$ cat config.mk
export PLATFORM = asap7
export DESIGN_NAME = mem_access_stage
export DESIGN_NICKNAME = d
export VERILOG_FILES = /design/src/rtl/mem_access_stage.sv
export SDC_FILE = /design/constraint.sdc
export NUM_CORES = 1
export LEC_CHECK = 0
export BUFFER_PORTS_ARGS = -buffer_cell BUFx3_ASAP7_75t_R
export CORE_MARGIN = 1
export CORE_UTILIZATION = 58
export CORNER = BC
export CTS_CLUSTER_SIZE = 10
export DETAILED_ROUTE_END_ITERATION = 8
export PLACE_DENSITY = 0.93
export SETUP_SLACK_MARGIN = 50.0
export SYNTH_ARGS = -nofsm -noshare
export SYNTH_HDL_FRONTEND = slang
export SYNTH_SLANG_ARGS = --single-unit
$ cat constraint.sdc
# times in ps, capacitances in fF
create_clock -name clk -period 370 [get_ports clk]
set_clock_uncertainty 15 [all_clocks]
set_input_delay 0 -clock clk [delete_from_list [all_inputs] [get_ports clk]]
set_output_delay 0 -clock clk [all_outputs]
set_load 1 [all_outputs]
$ cat src/rtl/mem_access_stage.sv
// -----------------------------------------------------------------------------
// mem_access_stage
//
// Memory-access pipeline stage between execute and write-back. Non-memory
// instructions pass their ALU result straight through to write-back one cycle
// after acceptance. Loads and stores are issued to a variable-latency data
// memory over a req/ready handshake. Store data is replicated into byte lanes
// with matching byte enables. Load data is lane-selected and sign- or
// zero-extended. Misaligned or malformed memory ops never reach memory. They
// retire with a one-cycle mem_err pulse instead.
//
// Ports
//   clk, reset_n              clock, asynchronous active-low reset
//   in_valid / in_ready       execute handshake (in_ready == state is IDLE)
//   in_mem_read/in_mem_write  load / store qualifiers
//   in_funct3                 size/sign: 000 B, 001 H, 010 W, 100 BU, 101 HU
//   in_reg_write, in_rd       destination register control
//   alu_data                  ALU result / byte address
//   memory_data               store data (rs2)
//   dmem_req/we/addr/be/wdata request to data memory, held until dmem_ready
//   dmem_ready, dmem_rdata    memory completion and load word
//   wb_valid/reg_write/rd/data registered result to write-back (1-cycle pulse)
//   mem_err                   1-cycle pulse with wb_valid for an illegal access
// -----------------------------------------------------------------------------
module mem_access_stage #(
  parameter int ADDR_WIDTH = 32
) (
  input  logic                  clk,
  input  logic                  reset_n,
  input  logic                  in_valid,
  output logic                  in_ready,
  input  logic                  in_mem_read,
  input  logic                  in_mem_write,
  input  logic [2:0]            in_funct3,
  input  logic                  in_reg_write,
  input  logic [4:0]            in_rd,
  input  logic [ADDR_WIDTH-1:0] alu_data,
  input  logic [31:0]           memory_data,
  output logic                  dmem_req,
  output logic                  dmem_we,
  output logic [ADDR_WIDTH-1:0] dmem_addr,
  output logic [3:0]            dmem_be,
  output logic [31:0]           dmem_wdata,
  input  logic                  dmem_ready,
  input  logic [31:0]           dmem_rdata,
  output logic                  wb_valid,
  output logic                  wb_reg_write,
  output logic [4:0]            wb_rd,
  output logic [31:0]           wb_data,
  output logic                  mem_err
);

  typedef enum logic {
    IDLE   = 1'b0,
    ACCESS = 1'b1
  } state_t;

  state_t state, next_state;

  // Instruction context kept while the access is outstanding.
  logic [1:0] lat_lane;
  logic [2:0] lat_funct3;
  logic [4:0] lat_rd;
  logic       lat_reg_write;

  logic        accept;
  logic        is_mem;
  logic        funct3_bad;
  logic        misaligned;
  logic        illegal;
  logic [3:0]  be_next;
  logic [31:0] wdata_next;
  logic [7:0]  ld_byte;
  logic [15:0] ld_half;
  logic [31:0] load_ext;

  assign in_ready = (state == IDLE);
  assign accept   = in_valid && in_ready;
  // Derived from state so that an asynchronous reset drops the request at
  // once, without waiting for a clock edge.
  assign dmem_req = (state == ACCESS);

  // ---------------------------------------------------------------------------
  // Decode and legality of the incoming instruction
  // ---------------------------------------------------------------------------
  assign is_mem = in_mem_read | in_mem_write;

  always_comb begin
    // NOTE: every signal written in always_comb gets a default first, so no
    // path through the block can leave it unassigned and infer a latch.
    funct3_bad = 1'b0;
    unique case (in_funct3)
      3'b011, 3'b110, 3'b111: funct3_bad = 1'b1;
      default:                funct3_bad = 1'b0;
    endcase
  end

  // Halfwords need addr[0]==0 and words need addr[1:0]==0. The funct3 values
  // that would reach the word check with bit 2 set are already rejected.
  assign misaligned = ((in_funct3[1:0] == 2'b01) && alu_data[0]) ||
                      ((in_funct3[1:0] == 2'b10) && (alu_data[1:0] != 2'b00));

  assign illegal = is_mem &&
                   ((in_mem_read && in_mem_write) || funct3_bad || misaligned);

  // ---------------------------------------------------------------------------
  // Store lane alignment. Loads use the same byte-enable mask.
  // ---------------------------------------------------------------------------
  always_comb begin
    be_next    = 4'b1111;
    wdata_next = memory_data;
    unique case (in_funct3[1:0])
      2'b00: begin
        be_next    = 4'b0001 << alu_data[1:0];
        wdata_next = {4{memory_data[7:0]}};
      end
      2'b01: begin
        be_next    = alu_data[1] ? 4'b1100 : 4'b0011;
        wdata_next = {2{memory_data[15:0]}};
      end
      default: begin
        be_next    = 4'b1111;
        wdata_next = memory_data;
      end
    endcase
  end

  // ---------------------------------------------------------------------------
  // Load lane selection and extension
  // ---------------------------------------------------------------------------
  assign ld_byte = dmem_rdata[{lat_lane, 3'b000} +: 8];
  assign ld_half = lat_lane[1] ? dmem_rdata[31:16] : dmem_rdata[15:0];

  always_comb begin
    load_ext = dmem_rdata;
    unique case (lat_funct3)
      3'b000:  load_ext = {{24{ld_byte[7]}}, ld_byte};
      3'b100:  load_ext = {24'h0, ld_byte};
      3'b001:  load_ext = {{16{ld_half[15]}}, ld_half};
      3'b101:  load_ext = {16'h0, ld_half};
      default: load_ext = dmem_rdata;
    endcase
  end

  // ---------------------------------------------------------------------------
  // FSM
  // ---------------------------------------------------------------------------
  always_ff @(posedge clk or negedge reset_n) begin
    if (!reset_n) begin
      state <= IDLE;
    end else begin
      // NOTE: sequential state uses non-blocking assignments so every
      // register samples pre-edge values regardless of statement order.
      state <= next_state;
    end
  end

  always_comb begin
    next_state = state;
    unique case (state)
      IDLE:   if (accept && is_mem && !illegal) next_state = ACCESS;
      ACCESS: if (dmem_ready)                   next_state = IDLE;
      default:                                  next_state = IDLE;
    endcase
  end

  // ---------------------------------------------------------------------------
  // Request and write-back registers
  // ---------------------------------------------------------------------------
  always_ff @(posedge clk or negedge reset_n) begin
    if (!reset_n) begin
      // NOTE: datapath registers are reset too, because write-back and memory
      // observe them directly and must see defined zeros out of reset.
      dmem_we       <= 1'b0;
      dmem_addr     <= '0;
      dmem_be       <= 4'b0000;
      dmem_wdata    <= 32'h0;
      lat_lane      <= 2'b00;
      lat_funct3    <= 3'b000;
      lat_rd        <= 5'd0;
      lat_reg_write <= 1'b0;
      wb_valid      <= 1'b0;
      wb_reg_write  <= 1'b0;
      wb_rd         <= 5'd0;
      wb_data       <= 32'h0;
      mem_err       <= 1'b0;
    end else begin
      wb_valid <= 1'b0;
      mem_err  <= 1'b0;
      if (state == IDLE) begin
        if (accept) begin
          if (!is_mem) begin
            wb_valid     <= 1'b1;
            wb_reg_write <= in_reg_write;
            wb_rd        <= in_rd;
            wb_data      <= 32'(alu_data);
          end else if (illegal) begin
            wb_valid     <= 1'b1;
            mem_err      <= 1'b1;
            wb_reg_write <= 1'b0;
            wb_rd        <= in_rd;
            wb_data      <= 32'(alu_data);
          end else begin
            dmem_we       <= in_mem_write;
            dmem_addr     <= {alu_data[ADDR_WIDTH-1:2], 2'b00};
            dmem_be       <= be_next;
            dmem_wdata    <= wdata_next;
            lat_lane      <= alu_data[1:0];
            lat_funct3    <= in_funct3;
            lat_rd        <= in_rd;
            // Stores never write a register.
            lat_reg_write <= in_reg_write & in_mem_read;
          end
        end
      end else if (dmem_ready) begin
        wb_valid     <= 1'b1;
        wb_reg_write <= lat_reg_write;
        wb_rd        <= lat_rd;
        wb_data      <= dmem_we ? 32'h0 : load_ext;
      end
    end
  end

endmodule

==> results.json, run 1 <==
{
  "die_h_microns": 15.0,
  "port_buffers": 219,
  "num_rows": 47,
  "post_synth.cell_area_avg_sq_um": 0.134,
  "clock_tree.buffer_depth": 2,
  "io_pins": 222,
  "stop_stage": "5_1_grt",
  "clkSinkCount": 119,
  "status": "did not finish",
  "synth_ff_type": "DFFASRHQNx1",
  "postCtsSetupRepairBufs": 0,
  "die_w_microns": 15.0,
  "ys_warn_count": 1,
  "synthArstFlopShare": 1.00,
  "dpl.hpwl_microns": 1800,
  "syn_inst": 733,
  "dp_slack_ps": 100,
  "yosysTopAreaCell": "DFFASRHQNx1",
  "initial_core_util": 0.599,
  "cts_buffers": 17,
  "post-synth-top-area-fraction": 0.458,
  "syn_area_sq_um": 98.6,
  "synthDistinctLibCells": 28,
  "place_congestion": 0.580,
  "synth.area.top_cells": "DFFASRHQNx1, AO21x1, AND2x2, OA211x2, INVx1",
  "grt_start_max_net_pins": 85,
  "synth-seq-cells": 119,
  "seq_area_frac_synth": 0.458,
  "firstError": "[ERROR DPL-0038] Utilization greater than 100%, impossible to legalize",
  "cts-root-buf": "BUFx4",
  "htreeDepth": 4
}
[repair_timing]
action                                 CTS
hold buffers                           231
resized for setup                        0
endpoints found under the hold margin  202
[through the flow]
step                      instance area (sq um)  std cells  hold WS, ps
after global placement                      122       1119        -6.31
after detailed placement                    122       1119        -5.97
after CTS                                   145       1382        -50.9
after floorplan                             104        852        -31.9
[cells by family after synthesis]
family          share of synthesized area
other cells                      0.000887
simple gates                        0.142
fa+ha+maj                         0.00133
xor+xnor                          0.00163
buf+inv                             0.101
compound gates                      0.295
flops                               0.458
[Yosys cell counts, drive strengths merged (2+ instances only)]
master     number
DFFASRHQN     119
AO32            7
AOI21          30
AND3           19
OA22           24
OA211          48
NAND2          41
AND2           84
INV           126
AO221          18
OR3             3
NOR2            8
BUF            55
AO21          106
OR2             2
OR4             2
OA21           33
==> run 2: changes to the inputs <==
Settings changed: CORE_UTILIZATION 58 to 40, CTS_CLUSTER_SIZE 10 to not set, PLACE_DENSITY 0.93 to not set, PLACE_DENSITY_LB_ADDON set to 0.15, SETUP_SLACK_MARGIN 50.0 to not set.
==> run 2 against run 1 <==
The flow now finishes, with violations (negative hold slack). Synthesized cell count unchanged. Area after synthesis unchanged.
==> results.json, run 2 <==
{
  "worst-setup-path-type": "reg2reg",
  "cap_violations": 0,
  "core_region_area_sq_um": 241,
  "clock.fmax_ghz": 3.08,
  "finalHoldViolations": 50,
  "use_m4": 0.0422,
  "via_count": 10400,
  "cp_max_fo": 26,
  "slew_headroom": 0.340,
  "clk_latency_ps": 61,
  "end_kind": "register",
  "timing.rr.start": "lat_lane[1]$_DFFE_PN0P_",
  "dpl.hpwl_microns": 1910,
  "grt_setup_unrepaired": "no",
  "cts-root-buf": "BUFx4",
  "top_regs": "dmem_wdata (32), wb_data (32), dmem_addr (30)",
  "cts_buffers": 17,
  "startpoint": "lat_lane[1]$_DFFE_PN0P_",
  "yosysTopAreaCell": "DFFASRHQNx1",
  "use_m3": 0.203,
  "post_synth.cell_area_avg_sq_um": 0.134,
  "dieArea_sq_um": 313,
  "rrSetupSlack_ps": 46,
  "synth_common_cells": "INVx1, DFFASRHQNx1, AO21x1",
  "diodes": 0,
  "synth-seq-cells": 119,
  "grt_pass1_vias": 8490,
  "maxSlewViolCount": 0,
  "min_from": "alu_data[14]",
  "drive_gt1_frac": 0.618,
  "htreeDepth": 4,
  "post-synth-top-area-fraction": 0.458,
  "min_period_ps": 324,
  "grt_pass1_wl_microns": 4400,
  "synth.most_common_cell": "INVx1",
  "ys_warn_count": 1,
  "regArea_sq_um": 45.1,
  "port_buffers": 219,
  "nets": 1674,
  "totalPowerFinal_mw": 2.35,
  "setup_viol": 0,
  "final_cell_mix": "BUFx2, BUFx3, INVx1",
  "syn_area_sq_um": 98.6,
  "synthArstFlopShare": 1.00,
  "seq_area_frac_synth": 0.458,
  "grt-ovfl-total": 0,
  "nFillCells": 1288,
  "clkSinkCount": 119,
  "cts.clk_slew.worst_paths_ps": 11,
  "track_usage": 0.108,
  "grt_busiest_layer": "M2",
  "final_common_cell": "BUFx2",
  "grtUsagem2": 0.245,
  "io_pins": 222,
  "detail-route-antenna-nets": 0,
  "fin_hold_ws_ps": -12.7,
  "violations": "negative hold slack",
  "drt_wl_total_microns": 3090,
  "syn_inst": 733,
  "drc": 0,
  "drtIter0Drc": 185,
  "num_rows": 57,
  "avgViaCountPerCell": 6.15,
  "cts_resized": 0,
  "tritoncts": "built",
  "syn_to_final_growth_pct": 68.5,
  "worst_pin_slew_ps": 211,
  "power.density_mw_per_mm2": 14200,
  "grt_start_max_net_pins": 50,
  "worstHoldPathType": "in2reg",
  "irDropWorstVdd_mv": 4.66,
  "initial_core_util": 0.409,
  "synthDistinctLibCells": 28,
  "tns_ps": 0,
  "drt-pass1-iter-count": 4,
  "synth_ff_type": "DFFASRHQNx1",
  "synth.area.top_cells": "DFFASRHQNx1, AO21x1, AND2x2, OA211x2, INVx1",
  "multi_input_area_sq_um": 43.5,
  "finalCritPeriodShare": 0.877,
  "required_ps": 402,
  "die_h_microns": 17.7,
  "clock_tree.buffer_depth": 2,
  "avgRoutedWirePerCell_microns": 1.83,
  "die_w_microns": 17.7,
  "cp.arrival_ps": 356,
  "startpoint_type": "register",
  "place_congestion": 0.544,
  "status": "complete, but fails checks",
  "p_leak_nw": 92.8
}
run 2: cell counts after synthesis:
Identical to the previous run, type by type.
run 2: layer usage:
metal  wire (microns)  up-vias
M7                  0        -
M3               1520      665
M5                142        0
M1                  -     3987
M6                  0        0
M2               1110     5579
M4                317      151
run 2: path summary, 6_finish.rpt:
check,to,cells after the start
setup / recovery,wb_data[16]$_DFFE_PN0P_,7
hold / removal,wb_data[14]$_DFFE_PN0P_,6
setup reg to reg,wb_data[16]$_DFFE_PN0P_,7
hold reg to reg,wb_rd[4]$_DFFE_PN0P_,1
max in group asynchronous,wb_data[27]$_DFFE_PN0P_,7
min in group asynchronous,lat_rd[4]$_DFFE_PN0P_,7
run 2: cell type report:
| cell class | count | share of cell area |
|---|---|---|
| Inverter | 126 | 0.0333 |
| Clock buffer | 27 | 0.0307 |
| Tie cell | 121 | 0.0319 |
| Timing Repair Buffer | 747 | 0.349 |
| Tap cell | 114 | 0.0200 |
| Clock inverter | 4 | 0.00202 |
| Multi-Input combinational cell | 431 | 0.262 |
| Sequential cell | 119 | 0.272 |
run 2: repair_timing:
action / CTS / global route
hold buffers: 235 / 283
setup buffers: 0 / 0
hold endpoints to repair: 215 / 112
run 2: report_power, final:
part           leakage, nW  internal, mW  switching, mW
clock network         5.03         0.385          0.213
registers             14.0         0.631         0.0845
logic                 73.8         0.618          0.420
run 2: logic make-up (layout without fill, tap and decap cells):
family                   Yosys count  count (layout)  synth area share
AO/OA/AOI/OAI                    269             269             0.295
XOR/XNOR                           1               1           0.00163
adder cells (fa/ha/maj)            1               1           0.00133
buffers and inverters            181             904             0.101
flip-flops                       119             119             0.458
other                              2             121          0.000887
AND/OR/NAND/NOR                  160             160             0.142
run 2: critical path: stages, from the launching register on:
cell and delay, ps:
DFFASRHQNx1 72, INVx1 75, AO221x1 34, OA211x2 39, OA211x2 28, BUFx2 13, OA22x2 16, BUFx2 13
run 2: per-stage QoR:
stage	worst slack, ps	hold WS [ps]	instance area [sq um]	util	instances
floorplan	162	-31.9	104	-	852
global placement	79.3	-6.79	123	0.510	1140
detailed placement	79.0	-6.61	123	0.510	1140
CTS	65.9	-52.8	146	0.604	1406
global route	34.6	-15.1	166	0.689	1689
finish	45.7	-12.7	166	0.689	1689
No activity file was read; power rests on OpenSTA's default activity.
